## src/rtl/gearbox_unpacking_if.sv

```systemverilog
// gearbox_unpacking_if
//   Bus bundle for the n-byte to 1-byte unpacking gearbox.
//   Input stream : in_tdata[n*8], in_tkeep[n], in_tlast, in_tvalid, in_tready
//   Output stream: out_tdata[8], out_tlast, out_tvalid, out_tready
//   Status       : err_empty_last (pulse on accepted empty tlast word)
//   master = upstream/downstream environment, slave = gearbox.
interface gearbox_unpacking_if #(
    parameter int n = 5
);
    localparam int nb = n * 8;

    logic [nb-1:0] in_tdata;
    logic [n-1:0]  in_tkeep;
    logic          in_tlast;
    logic          in_tvalid;
    logic          in_tready;
    logic [7:0]    out_tdata;
    logic          out_tlast;
    logic          out_tvalid;
    logic          out_tready;
    logic          err_empty_last;

    modport master (
        output in_tdata, in_tkeep, in_tlast, in_tvalid, out_tready,
        input  in_tready, out_tdata, out_tlast, out_tvalid, err_empty_last
    );

    modport slave (
        input  in_tdata, in_tkeep, in_tlast, in_tvalid, out_tready,
        output in_tready, out_tdata, out_tlast, out_tvalid, err_empty_last
    );
endinterface

```

## src/rtl/gearbox_unpacking.sv

```systemverilog
// gearbox_unpacking
//   Serializes n-byte AXI-Stream words into a 1-byte AXI-Stream. Lanes are
//   walked LSB-first, lanes with tkeep = 0 are skipped, and tlast is moved to
//   the last kept byte of the word. One word is held at a time; the next word
//   loads on the same cycle the last byte of the current one is taken, so the
//   output sustains one byte per cycle.
//   Ports:
//     aclk    - clock, rising edge
//     aresetn - asynchronous active-low reset
//     bus     - gearbox_unpacking_if.slave (input word stream, output byte
//               stream, err_empty_last pulse)
module gearbox_unpacking #(
    parameter int n = 5
) (
    input  logic                 aclk,
    input  logic                 aresetn,
    gearbox_unpacking_if.slave   bus
);
    localparam int nb = n * 8;

    logic [nb-1:0] r_data;
    logic [n-1:0]  r_keep;   // lanes still to be emitted
    logic          r_last;
    logic          r_err;

    logic [n-1:0]  w_keep_rest;
    logic          w_empty;
    logic          w_one;
    logic          w_fire;
    logic          w_accept;
    logic [7:0]    w_byte;

    // Clearing the lowest set bit gives both the post-fire lane mask and the
    // single-bit test (nothing left after it means exactly one bit was set).
    assign w_keep_rest = r_keep & (r_keep - n'(1));
    assign w_empty     = (r_keep == '0);
    assign w_one       = !w_empty && (w_keep_rest == '0);
    assign w_fire      = !w_empty && bus.out_tready;

    assign bus.in_tready = w_empty || (bus.out_tready && w_one);
    assign w_accept      = bus.in_tvalid && bus.in_tready;

    // Priority select of the lowest kept lane; scanning downward lets the
    // lowest match overwrite higher ones.
    always_comb begin
        w_byte = '0;
        for (int unsigned k = n; k > 0; k--) begin
            if (r_keep[k-1]) begin
                w_byte = r_data[8*(k-1) +: 8];
            end
        end
    end

    assign bus.out_tdata      = w_byte;
    assign bus.out_tvalid     = !w_empty;
    assign bus.out_tlast      = r_last && w_one;
    assign bus.err_empty_last = r_err;

    always_ff @(posedge aclk or negedge aresetn) begin
        if (!aresetn) begin
            r_data <= '0;
            r_keep <= '0;
            r_last <= 1'b0;
            r_err  <= 1'b0;
        end else begin
            r_err <= w_accept && bus.in_tlast && (bus.in_tkeep == '0);
            // A load takes priority over the lane clear: the final byte of the
            // held word fires on the same edge the next word is captured.
            if (w_accept) begin
                r_data <= bus.in_tdata;
                r_keep <= bus.in_tkeep;
                r_last <= bus.in_tlast;
            end else if (w_fire) begin
                r_keep <= w_keep_rest;
            end
        end
    end
endmodule
```

## src/flat_wrapper.sv

```systemverilog
// flat-port wrapper written by rule: the top's interface ports become plain ports
module gearbox_unpacking_flat 
#(
    parameter int n = 5
)
  (aclk, aresetn, bus_in_tdata, bus_in_tkeep, bus_in_tlast, bus_in_tvalid, bus_out_tready, bus_in_tready, bus_out_tdata, bus_out_tlast, bus_out_tvalid, bus_err_empty_last);
  gearbox_unpacking_if #(.n(n)) bus_i ();
  input  logic aclk;
  input  logic aresetn;
  input wire logic [$bits(bus_i.in_tdata)-1:0] bus_in_tdata;
  input wire logic [$bits(bus_i.in_tkeep)-1:0] bus_in_tkeep;
  input wire logic [$bits(bus_i.in_tlast)-1:0] bus_in_tlast;
  input wire logic [$bits(bus_i.in_tvalid)-1:0] bus_in_tvalid;
  input wire logic [$bits(bus_i.out_tready)-1:0] bus_out_tready;
  output wire logic [$bits(bus_i.in_tready)-1:0] bus_in_tready;
  output wire logic [$bits(bus_i.out_tdata)-1:0] bus_out_tdata;
  output wire logic [$bits(bus_i.out_tlast)-1:0] bus_out_tlast;
  output wire logic [$bits(bus_i.out_tvalid)-1:0] bus_out_tvalid;
  output wire logic [$bits(bus_i.err_empty_last)-1:0] bus_err_empty_last;
  assign bus_i.in_tdata = bus_in_tdata;
  assign bus_i.in_tkeep = bus_in_tkeep;
  assign bus_i.in_tlast = bus_in_tlast;
  assign bus_i.in_tvalid = bus_in_tvalid;
  assign bus_i.out_tready = bus_out_tready;
  assign bus_in_tready = bus_i.in_tready;
  assign bus_out_tdata = bus_i.out_tdata;
  assign bus_out_tlast = bus_i.out_tlast;
  assign bus_out_tvalid = bus_i.out_tvalid;
  assign bus_err_empty_last = bus_i.err_empty_last;
  gearbox_unpacking #(.n(n)) u_core (.aclk(aclk), .aresetn(aresetn), .bus(bus_i));
endmodule
```

## config.mk

```make
export PLATFORM = asap7
export DESIGN_NAME = gearbox_unpacking_flat
export DESIGN_NICKNAME = d
export VERILOG_FILES = /design/src/rtl/gearbox_unpacking_if.sv /design/src/rtl/gearbox_unpacking.sv /design/src/flat_wrapper.sv
export SDC_FILE = /design/constraint.sdc
export NUM_CORES = 1
export LEC_CHECK = 0
export BUFFER_PORTS_ARGS = -buffer_cell BUFx2_ASAP7_75t_R
export CORE_ASPECT_RATIO = 0.8
export CORE_MARGIN = 1.2
export CORE_UTILIZATION = 55
export CORNER = BC
export CTS_CLUSTER_SIZE = 14
export DETAILED_ROUTE_END_ITERATION = 6
export PLACE_DENSITY = 0.81
export SETUP_SLACK_MARGIN = 5.0
export SYNTH_ARGS = -nofsm -noshare
export SYNTH_HDL_FRONTEND = slang
export SYNTH_SLANG_ARGS = --single-unit
```

## constraint.sdc

```tcl
# times in ps, capacitances in fF
create_clock -name aclk -period 310 [get_ports aclk]
set_input_delay 31 -clock aclk [delete_from_list [all_inputs] [get_ports aclk]]
set_output_delay 31 -clock aclk [all_outputs]
set_load 10 [all_outputs]
```

Yosys cells after proc, flatten, opt, wreduce, memory -nomap -nowiden. Index checks and enable logic that the tools add are counted.

Register bits after elaboration: 47. Output and inout bits: 12. Word-level logic and storage cells: 26.

Add/sub/neg operators: 1. Mux-type cells: 7. Bitwise operators: 1. Reductions and logical operators: 13.

Operator list (count): $mux 8 (5); $logic_not 5->1 (3); $mux 5 (2); $logic_and 1x1->1 (7); $and 5x5->5 (1); $sub 5x1->5 const B (1); $reduce_bool 2->1 (1); $logic_not 1->1 (1); $logic_or 1x1->1 (1).

Depth between registers and ports, before layout. Gate-level depths: netlist of the first run.

Depth after elaboration: 9. Depth in mapped cells: 6. Mapped depth without buffers: 4.

Worst setup path before layout of the first run. OpenSTA, ideal clock, no wires.

Path kind: register to output. From: register u_core.r_keep[3]. To: output port bus_in_tready. Arrival time: 173.2 ps. Required time: 279.0 ps. Setup slack: 105.8 ps. Stages on the path, launching flop included: 6. Path through: DFFASRHQNx1 -> BUFx6f -> MAJx2 -> AOI211x1 -> BUFx6f -> OAI21x1.

Word-level cells in the longest chain between the ends: 6.

RTL lines: start, declared (RTL line gearbox_unpacking.sv:22) `logic [n-1:0] r_keep;`; start signal, assigned (RTL line gearbox_unpacking.sv:71) `r_keep <= bus.in_tkeep;`; start signal, assigned (RTL line gearbox_unpacking.sv:74) `r_keep <= w_keep_rest;`; $sub 5x1->5 (RTL line gearbox_unpacking.sv:35) `assign w_keep_rest = r_keep & (r_keep - n'(1));`; $and 5x5->5 (RTL line gearbox_unpacking.sv:35); $logic_not 5->1 (RTL line gearbox_unpacking.sv:37) `assign w_one = !w_empty && (w_keep_rest == '0);`; $logic_and 1x1->1 (RTL line gearbox_unpacking.sv:37); $logic_and 1x1->1 (RTL line gearbox_unpacking.sv:40) `assign bus.in_tready = w_empty || (bus.out_tready && w_one);`; $logic_or 1x1->1 * (RTL line gearbox_unpacking.sv:40); end, declared (RTL line flat_wrapper.sv:15) `output wire logic [$bits(bus_i.in_tready)-1:0] bus_in_tready;`.

Every way passes the cells marked *; elsewhere a longest branch is shown, timed or not.

Worst setup path after layout of the first run.
From: register u_core.r_keep[1]. To: output port bus_in_tready.

The elaborated chain is that of the path after synthesis.

==> flow_summary.yaml, run 1 <==
run_status:
  status: "complete, no violations"
setup_path:
  r2r_end: "u_core.bus.err_empty_last$_DFF_PN0_"
  crit_type: "reg2out"
  worst_path_largest_cell_delay_ps: 74
  end_kind: "output port"
  crit_path_start_kind: "flip-flop"
  reg2reg_slack_ps: 77
  crit_required_ps: 279
  cp.arrival_ps: 255
  worst-path-max-fanout: 43
  path_cells: "AND2x2 > AOI211x1 > BUFx3 > OAI21x1 > BUFx2"
  cp-startpoint: "u_core.r_keep[1]$_DFFE_PN0P_"
  r2r-start: "u_core.r_keep[3]$_DFFE_PN0P_"
  timing.critical_path.to: "bus_in_tready"
  slowest_stage: "DFFASRHQNx1"
  rr_worst_depth: 6
cts:
  clk_latency_ps: 39
  cts_made_buffers: 5
  numClockSinks: 47
  cts_tree: "built"
  h-tree-depth: 2
  clk_pin_slew_ps: 30
  cts_buffer_depth: 2
  cts-root-buf: "BUFx2"
placed_design:
  numPortBuffers: 61
  finalWeightedCongestion: 0.584
  dp_hpwl_um: 592
route:
  wirelength_um: 786
  drt_iter0_markers: 69
  drc: 0
  via_per_inst: 6.72
  antenna_left: 0
  drtPass1Iterations: 3
  m3_length_um: 351
  route.m4.wl_um: 100
  top_layer: "M5"
  vias: 2929
  wl_m2_um: 297
  wire_per_inst_um: 1.80
final_layout:
  drive_gt1_share_pct: 39.3
  syn_to_final_growth_pct: 18.7
  fillers: 380
  antenna_cells: 0
  multi_input_area_um2: 16.4
  ff_latch_area_um2: 17.8
  fin_nets: 432
synthesis:
  syn_inst: 280
  syn_area_um2: 38.6
  synthArstFlopShare_pct: 100
  synth.most_common_cell: "OA21x2"
  synth_area_per_cell_um2: 0.138
  ys_seq_elements: 47
  synth_warnings: 1
  synth_cell_type_count: 26
  netlist.area_leader.share_pct: 46.2
  synth_ff_type: "DFFASRHQNx1"
  yosysTopAreaCell: "DFFASRHQNx1"
  synthTopCellsByArea: "DFFASRHQNx1, OA21x2, OR3x1, INVx1, OAI21x1"
  synth_common_cells: "OA21x2, INVx1, DFFASRHQNx1"
  seq_area_frac_synth_pct: 46.2
die:
  num_rows: 27
  core-area_um2: 67.7
  die_w_um: 11.8
  io_pins: 62
  initial_core_util_pct: 57.0
  die_y_um: 9.89
  die-area_um2: 116
global_route:
  grt_usage_pct: 8.45
  grt_max_degree: 48
  grt_pass1_wl_um: 1290
  grt_pass1_vias: 2724
  grt-ovfl-total: 0
timing:
  final-setup-viol-count: 0
  worst_slew_pin_slew_ps: 160
  fmax_mhz: 3490
  finalCritPeriodShare_pct: 92.4
  tns_ps: 0
  hold_viol: 0
  finClkSkew_ps: 3.39
  drv_slew: 0
  finalCriticalPeriod_ps: 286
  rsz0062_at_grt: "false"
  slew_headroom_pct: 50.0
power:
  p_per_area_mw_per_mm2: 34700
  peakVddDrop_mv: 9.74
  finalPower_uw: 1590
  p_leak_uw: 0.0210
job:
  max_cap_violations: 0
hold_path:
  hold_path.class: "in2reg"
power by group:
group | internal (uW) | total (uW) | switching, uW
Combinational | 446 | 1000 | 554
Sequential | 402 | 490 | 87.1
Clock | 28.0 | 97.3 | 69.3
Total | 877 | 1590 | 710
layout make-up:
class	count	share of cell area, %
sequential	47	38.9
multi-input combinational	160	35.8
timing repair buffer	70	11.4
inverter	51	4.90
tie	47	4.49
tap	54	3.44
clock buffer	6	0.955
clock inverter	1	0.159
sequential cells by signal (all words and copies together) (netlist names):
name	flops
u_core.r_data	40
u_core.r_last	1
u_core.bus.err_empty_last	1
u_core.r_keep	5
logic make-up (layout without fill, tap and decap cells):
kind of cell	after synthesis	in the layout	synth area share [%]
simple gates	60	60	14.1
other cells	1	47	0.113
flops	47	47	46.2
xor+xnor	1	1	0.416
fa+ha+maj	1	1	0.340
buf+inv	72	128	11.2
compound gates	98	98	27.7
worst min path at each step:
| stage | end | cells after the start | slack [ps] | startpoint |
|---|---|---|---|---|
| after floorplan | u_core.bus.err_empty_last$_DFF_PN0_ | 0 | 14 | aresetn |
| after global placement | u_core.r_keep[4]$_DFFE_PN0P_ | 2 | 47 | bus_in_tkeep[4] |
| after detailed placement | u_core.r_keep[0]$_DFFE_PN0P_ | 2 | 47 | bus_in_tkeep[0] |
| after CTS | u_core.r_keep[0]$_DFFE_PN0P_ | 2 | 1 | bus_in_tkeep[0] |
| after global routing | u_core.r_keep[2]$_DFFE_PN0P_ | 2 | 2 | bus_in_tkeep[2] |
| final | u_core.r_keep[3]$_DFFE_PN0P_ | 2 | 4 | bus_in_tkeep[3] |
metal layers:
| metal | vias up | track usage (%) |
|---|---|---|
| M2 | 1576 | 20.5 |
| M4 | 38 | 2.52 |
| M3 | 216 | 15.5 |
| M1 | 1099 | - |
| M7 | - | 0 |
| M5 | 0 | 3.10 |
| M6 | 0 | 0 |
through the flow:
step / setup slack [ps] / util, % / area [um^2] / cells / hold WS (ps)
3_5_place_dp: 71.1 / 66.7 / 45.1 / 427 / 46.9
4_1_cts: 23.2 / 67.4 / 45.7 / 434 / 1.37
5_1_grt: 11.9 / 67.6 / 45.8 / 436 / 2.16
3_3_place_gp: 75.4 / 66.7 / 45.1 / 427 / 46.5
6_report: 23.7 / 67.6 / 45.8 / 436 / 4.35
2_1_floorplan: 106 / - / 40.6 / 326 / 14.1
repair_timing:
item | CTS | global route
setup buffers | 0 | 0
hold endpoints to repair | 0 | 2
gates resized for setup | 0 | 0
hold buffers | 0 | 2
placed cells by master (no fill, tap or decap), types with 8 or more instances in the layout:
cell type / n
AO21x1: 12
OR3x1: 41
DFFASRHQNx1: 47
BUFx2: 69
OA22x2: 8
NAND2x1: 9
OAI21x1: 11
OA21x2: 51
TIEHIx1: 47
OA211x2: 9
INVx1: 50
worst max-delay path, delay by kind of cell, from the launching register on:
family	cells	cell delay [ps]
DFF	1	74
AOI/OAI and AO/OA	2	38
and+or+nand+nor	1	27
buffers and inverters	2	68
Power figures use the tool's default switching activity.
==> run 2: changes to the inputs <==
--- a/config.mk
+++ b/config.mk
@@ -5,14 +5,16 @@
 export SDC_FILE = /design/constraint.sdc
 export NUM_CORES = 1
 export LEC_CHECK = 0
+export ABC_AREA = 1
 export BUFFER_PORTS_ARGS = -buffer_cell BUFx2_ASAP7_75t_R
 export CORE_ASPECT_RATIO = 0.8
 export CORE_MARGIN = 1.2
 export CORE_UTILIZATION = 55
 export CORNER = BC
+export CTS_CLUSTER_DIAMETER = 5
 export CTS_CLUSTER_SIZE = 14
 export DETAILED_ROUTE_END_ITERATION = 6
-export PLACE_DENSITY = 0.81
+export PLACE_DENSITY = 0.8
 export SETUP_SLACK_MARGIN = 5.0
 export SYNTH_ARGS = -nofsm -noshare
 export SYNTH_HDL_FRONTEND = slang
==> run 2 against run 1 <==
Effect of this change: clock skew increased by 0.22 ps; critical path type unchanged; clock-buffer cell count unchanged; power decreased by 0.17%; synthesized cell count increased by 17%; global-route usage about the same; via count increased by 8.3%; sequential cell count unchanged; highest routed layer unchanged; first-iteration DRC count decreased by 19%; non-clock buffer count increased by 43; clock power increased by 7%; sequential power decreased by 14%.
==> flow_summary.yaml, run 2 <==
timing:
  finClkSkew_ps: 3.61
  finalCritPeriodShare_pct: 91.1
  final-setup-viol-count: 0
  fmax_mhz: 3540
  hold_viol: 0
  slew_headroom_pct: 49.1
  whs_ps: 2.24
  drv_slew: 0
  rsz0062_at_grt: "false"
  worst_slew_pin_slew_ps: 163
  tns_ps: 0
  finalCriticalPeriod_ps: 283
global_route:
  grt_usage_pct: 8.41
  grt-ovfl-total: 0
  grt_max_degree: 48
  grt_pass1_vias: 3142
  grt_pass1_wl_um: 1410
synthesis:
  synth_area_per_cell_um2: 0.131
  synth_cell_type_count: 20
  synth_ff_type: "DFFASRHQNx1"
  synth_comb_area_leader: "compound AO/OA/AOI/OAI gates"
  seq_area_frac_synth_pct: 41.6
  netlist.area_leader.share_pct: 41.6
  synth.most_common_cell: "INVx1"
  yosysTopAreaCell: "DFFASRHQNx1"
  synth_compound_area_share_pct: 34.6
  syn_inst: 327
  synth_warnings: 1
  synthArstFlopShare_pct: 100
  synthTopCellsByArea: "DFFASRHQNx1, OAI21x1, INVx1, OA21x2, AO221x1"
  synthXorXnorAreaFrac_pct: 0
  ys_seq_elements: 47
  synth_common_cells: "INVx1, OAI21x1, DFFASRHQNx1"
  syn_area_um2: 42.9
  yosys.area_share.simple_pct: 8.20
  synth-adder-area-share_pct: 0
final_layout:
  drive_gt1_share_pct: 30.7
  syn_to_final_growth_pct: 24.2
  reg_top3: "u_core.r_data (40), u_core.r_keep (5)"
  fillers: 416
  largest_reg_flops: 40
  final_common_cell: "BUFx2"
  antenna_cells: 0
  stdcell_area_um2: 53.2
  fin_nets: 522
  final_cell_mix: "BUFx2, INVx1, OAI21x1, DFFASRHQNx1, TIEHIx1"
  regMostFlops: "u_core.r_data"
route:
  drc: 0
  antenna_left: 0
  drt_iter0_markers: 56
  drtPass1Iterations: 4
  wirelength_um: 813
  via_per_inst: 6.00
  vias: 3172
  wire_per_inst_um: 1.54
die:
  core-area_um2: 73.9
  die-area_um2: 126
  initial_core_util_pct: 58.0
  num_rows: 28
  die_y_um: 10.3
  io_pins: 62
  die_w_um: 12.3
setup_path:
  worst_path_largest_cell_delay_ps: 58
  crit_type: "reg2out"
  cp.arrival_ps: 252
  crit_path_start_kind: "flip-flop"
  cp-startpoint: "u_core.r_keep[3]$_DFFE_PN0P_"
  path_cells: "INVx1 > NOR2x1 > AO221x1 > NAND2x1 > AOI21x1 > BUFx2"
  crit_required_ps: 279
  worst-path-max-fanout: 12
  slowest_stage: "DFFASRHQNx1"
  end_kind: "output port"
  r2r-start: "u_core.r_keep[2]$_DFFE_PN0P_"
power:
  p_int_uw: 736
  p_leak_uw: 0.0220
  p_per_area_mw_per_mm2: 29800
  p_switching_uw: 848
  p_comb_share_pct: 66.7
  peakVddDrop_mv: 13.4
  p_seq_share_pct: 26.7
  pwr-share-clk_pct: 6.6
  swShare_pct: 53.5
hold_path:
  hp-start: "bus_in_tlast"
  hold_path.class: "in2reg"
cts:
  numClockSinks: 47
  h-tree-depth: 2
  cts_made_buffers: 5
  clk_latency_ps: 41
  cts-root-buf: "BUFx2"
  clk_pin_slew_ps: 30
  cts_buffer_depth: 2
  cts_tree: "built"
placed_design:
  finalWeightedCongestion: 0.550
  placed_area_um2: 49.4
  dp_hpwl_um: 610
  numPortBuffers: 61
run_status:
  status: "complete, no violations"
job:
  max_cap_violations: 0
## run 2: cell count changes after synthesis, moves of 9 or more
cell,delta
OA211x2,-9
OAI21x1,+82
INVx1,+46
AO21x1,-12
OR3x1,-41
NOR2x1,+11
OA21x2,-35
## run 2: critical path: cells and delay by family (launching register included)
| kind | cells | cell delay [ps] |
|---|---|---|
| flip-flops | 1 | 58 |
| AO/OA/AOI/OAI | 2 | 39 |
| buffers and inverters | 2 | 66 |
| AND/OR/NAND/NOR | 2 | 44 |
## run 2: power by group through the flow
stage	Combinational [uW]	Clock [uW]	Sequential, uW
floorplan	971	0	415
global placement	1040	0	429
detailed placement	1050	0	432
CTS	1060	106	424
global route	1110	112	430
finish	1060	104	423
## run 2: worst paths after layout
path	slack [ps]	cells past startpoint	endpoint
worst max-delay path	27	6	bus_out_tdata[2]
worst max register to register	58	8	u_core.r_data[19]$_DFFE_PN0P_
min in group asynchronous	8	1	u_core.r_data[30]$_DFFE_PN0P_
max in group asynchronous	260	1	u_core.r_data[1]$_DFFE_PN0P_
worst min-delay path	2	3	u_core.r_last$_DFFE_PN0P_
worst min register to register	46	3	u_core.r_data[35]$_DFFE_PN0P_
## run 2: logic make-up (layout without fill, tap and decap cells)
kind of cell	count (synthesis)	after routing
AOI/OAI and AO/OA	127	127
buffers and inverters	118	218
DFF	47	47
and+or+nand+nor	34	34
other	1	47
## run 2: final cells by class
class | instances | area, um^2 | area share [%]
multi-input cells | 161 | 18.5 | 34.7
flip-flops and latches | 47 | 17.8 | 33.5
repair buffers | 113 | 8.40 | 15.8
inverters | 97 | 4.29 | 8.05
tie cells | 47 | 2.06 | 3.86
well taps | 56 | 1.63 | 3.07
clock buffers | 6 | 0.437 | 0.822
clock inverters | 2 | 0.146 | 0.274
## run 2: through the flow
stage / setup slack, ps / instances / utilization [%] / total power (uW)
floorplan: 77.9 / 373 / - / 1390
global placement: 75.7 / 476 / 66.8 / 1470
detailed placement: 67.2 / 476 / 66.8 / 1480
CTS: 28.7 / 529 / 72.0 / 1590
global route: 16.5 / 529 / 72.0 / 1650
finish: 27.5 / 529 / 72.0 / 1580
## run 2: routing by layer
metal	part of all wire (%)	vias to the layer above	wire length [um]	global-route usage, %
M1	-	1253	-	-
M2	33	1679	268	18.8
M3	50	198	405	16.7
M4	12	42	97	2.59
M5	5.0	0	41	2.95
M6	0	0	0	0
M7	0	-	0	0
## run 2: what timing repair did
action / in CTS / in global routing
setup buffers: 0 / 0
hold endpoints to repair: 45 / 0
hold buffers: 45 / 0
gates resized for setup: 0 / 0
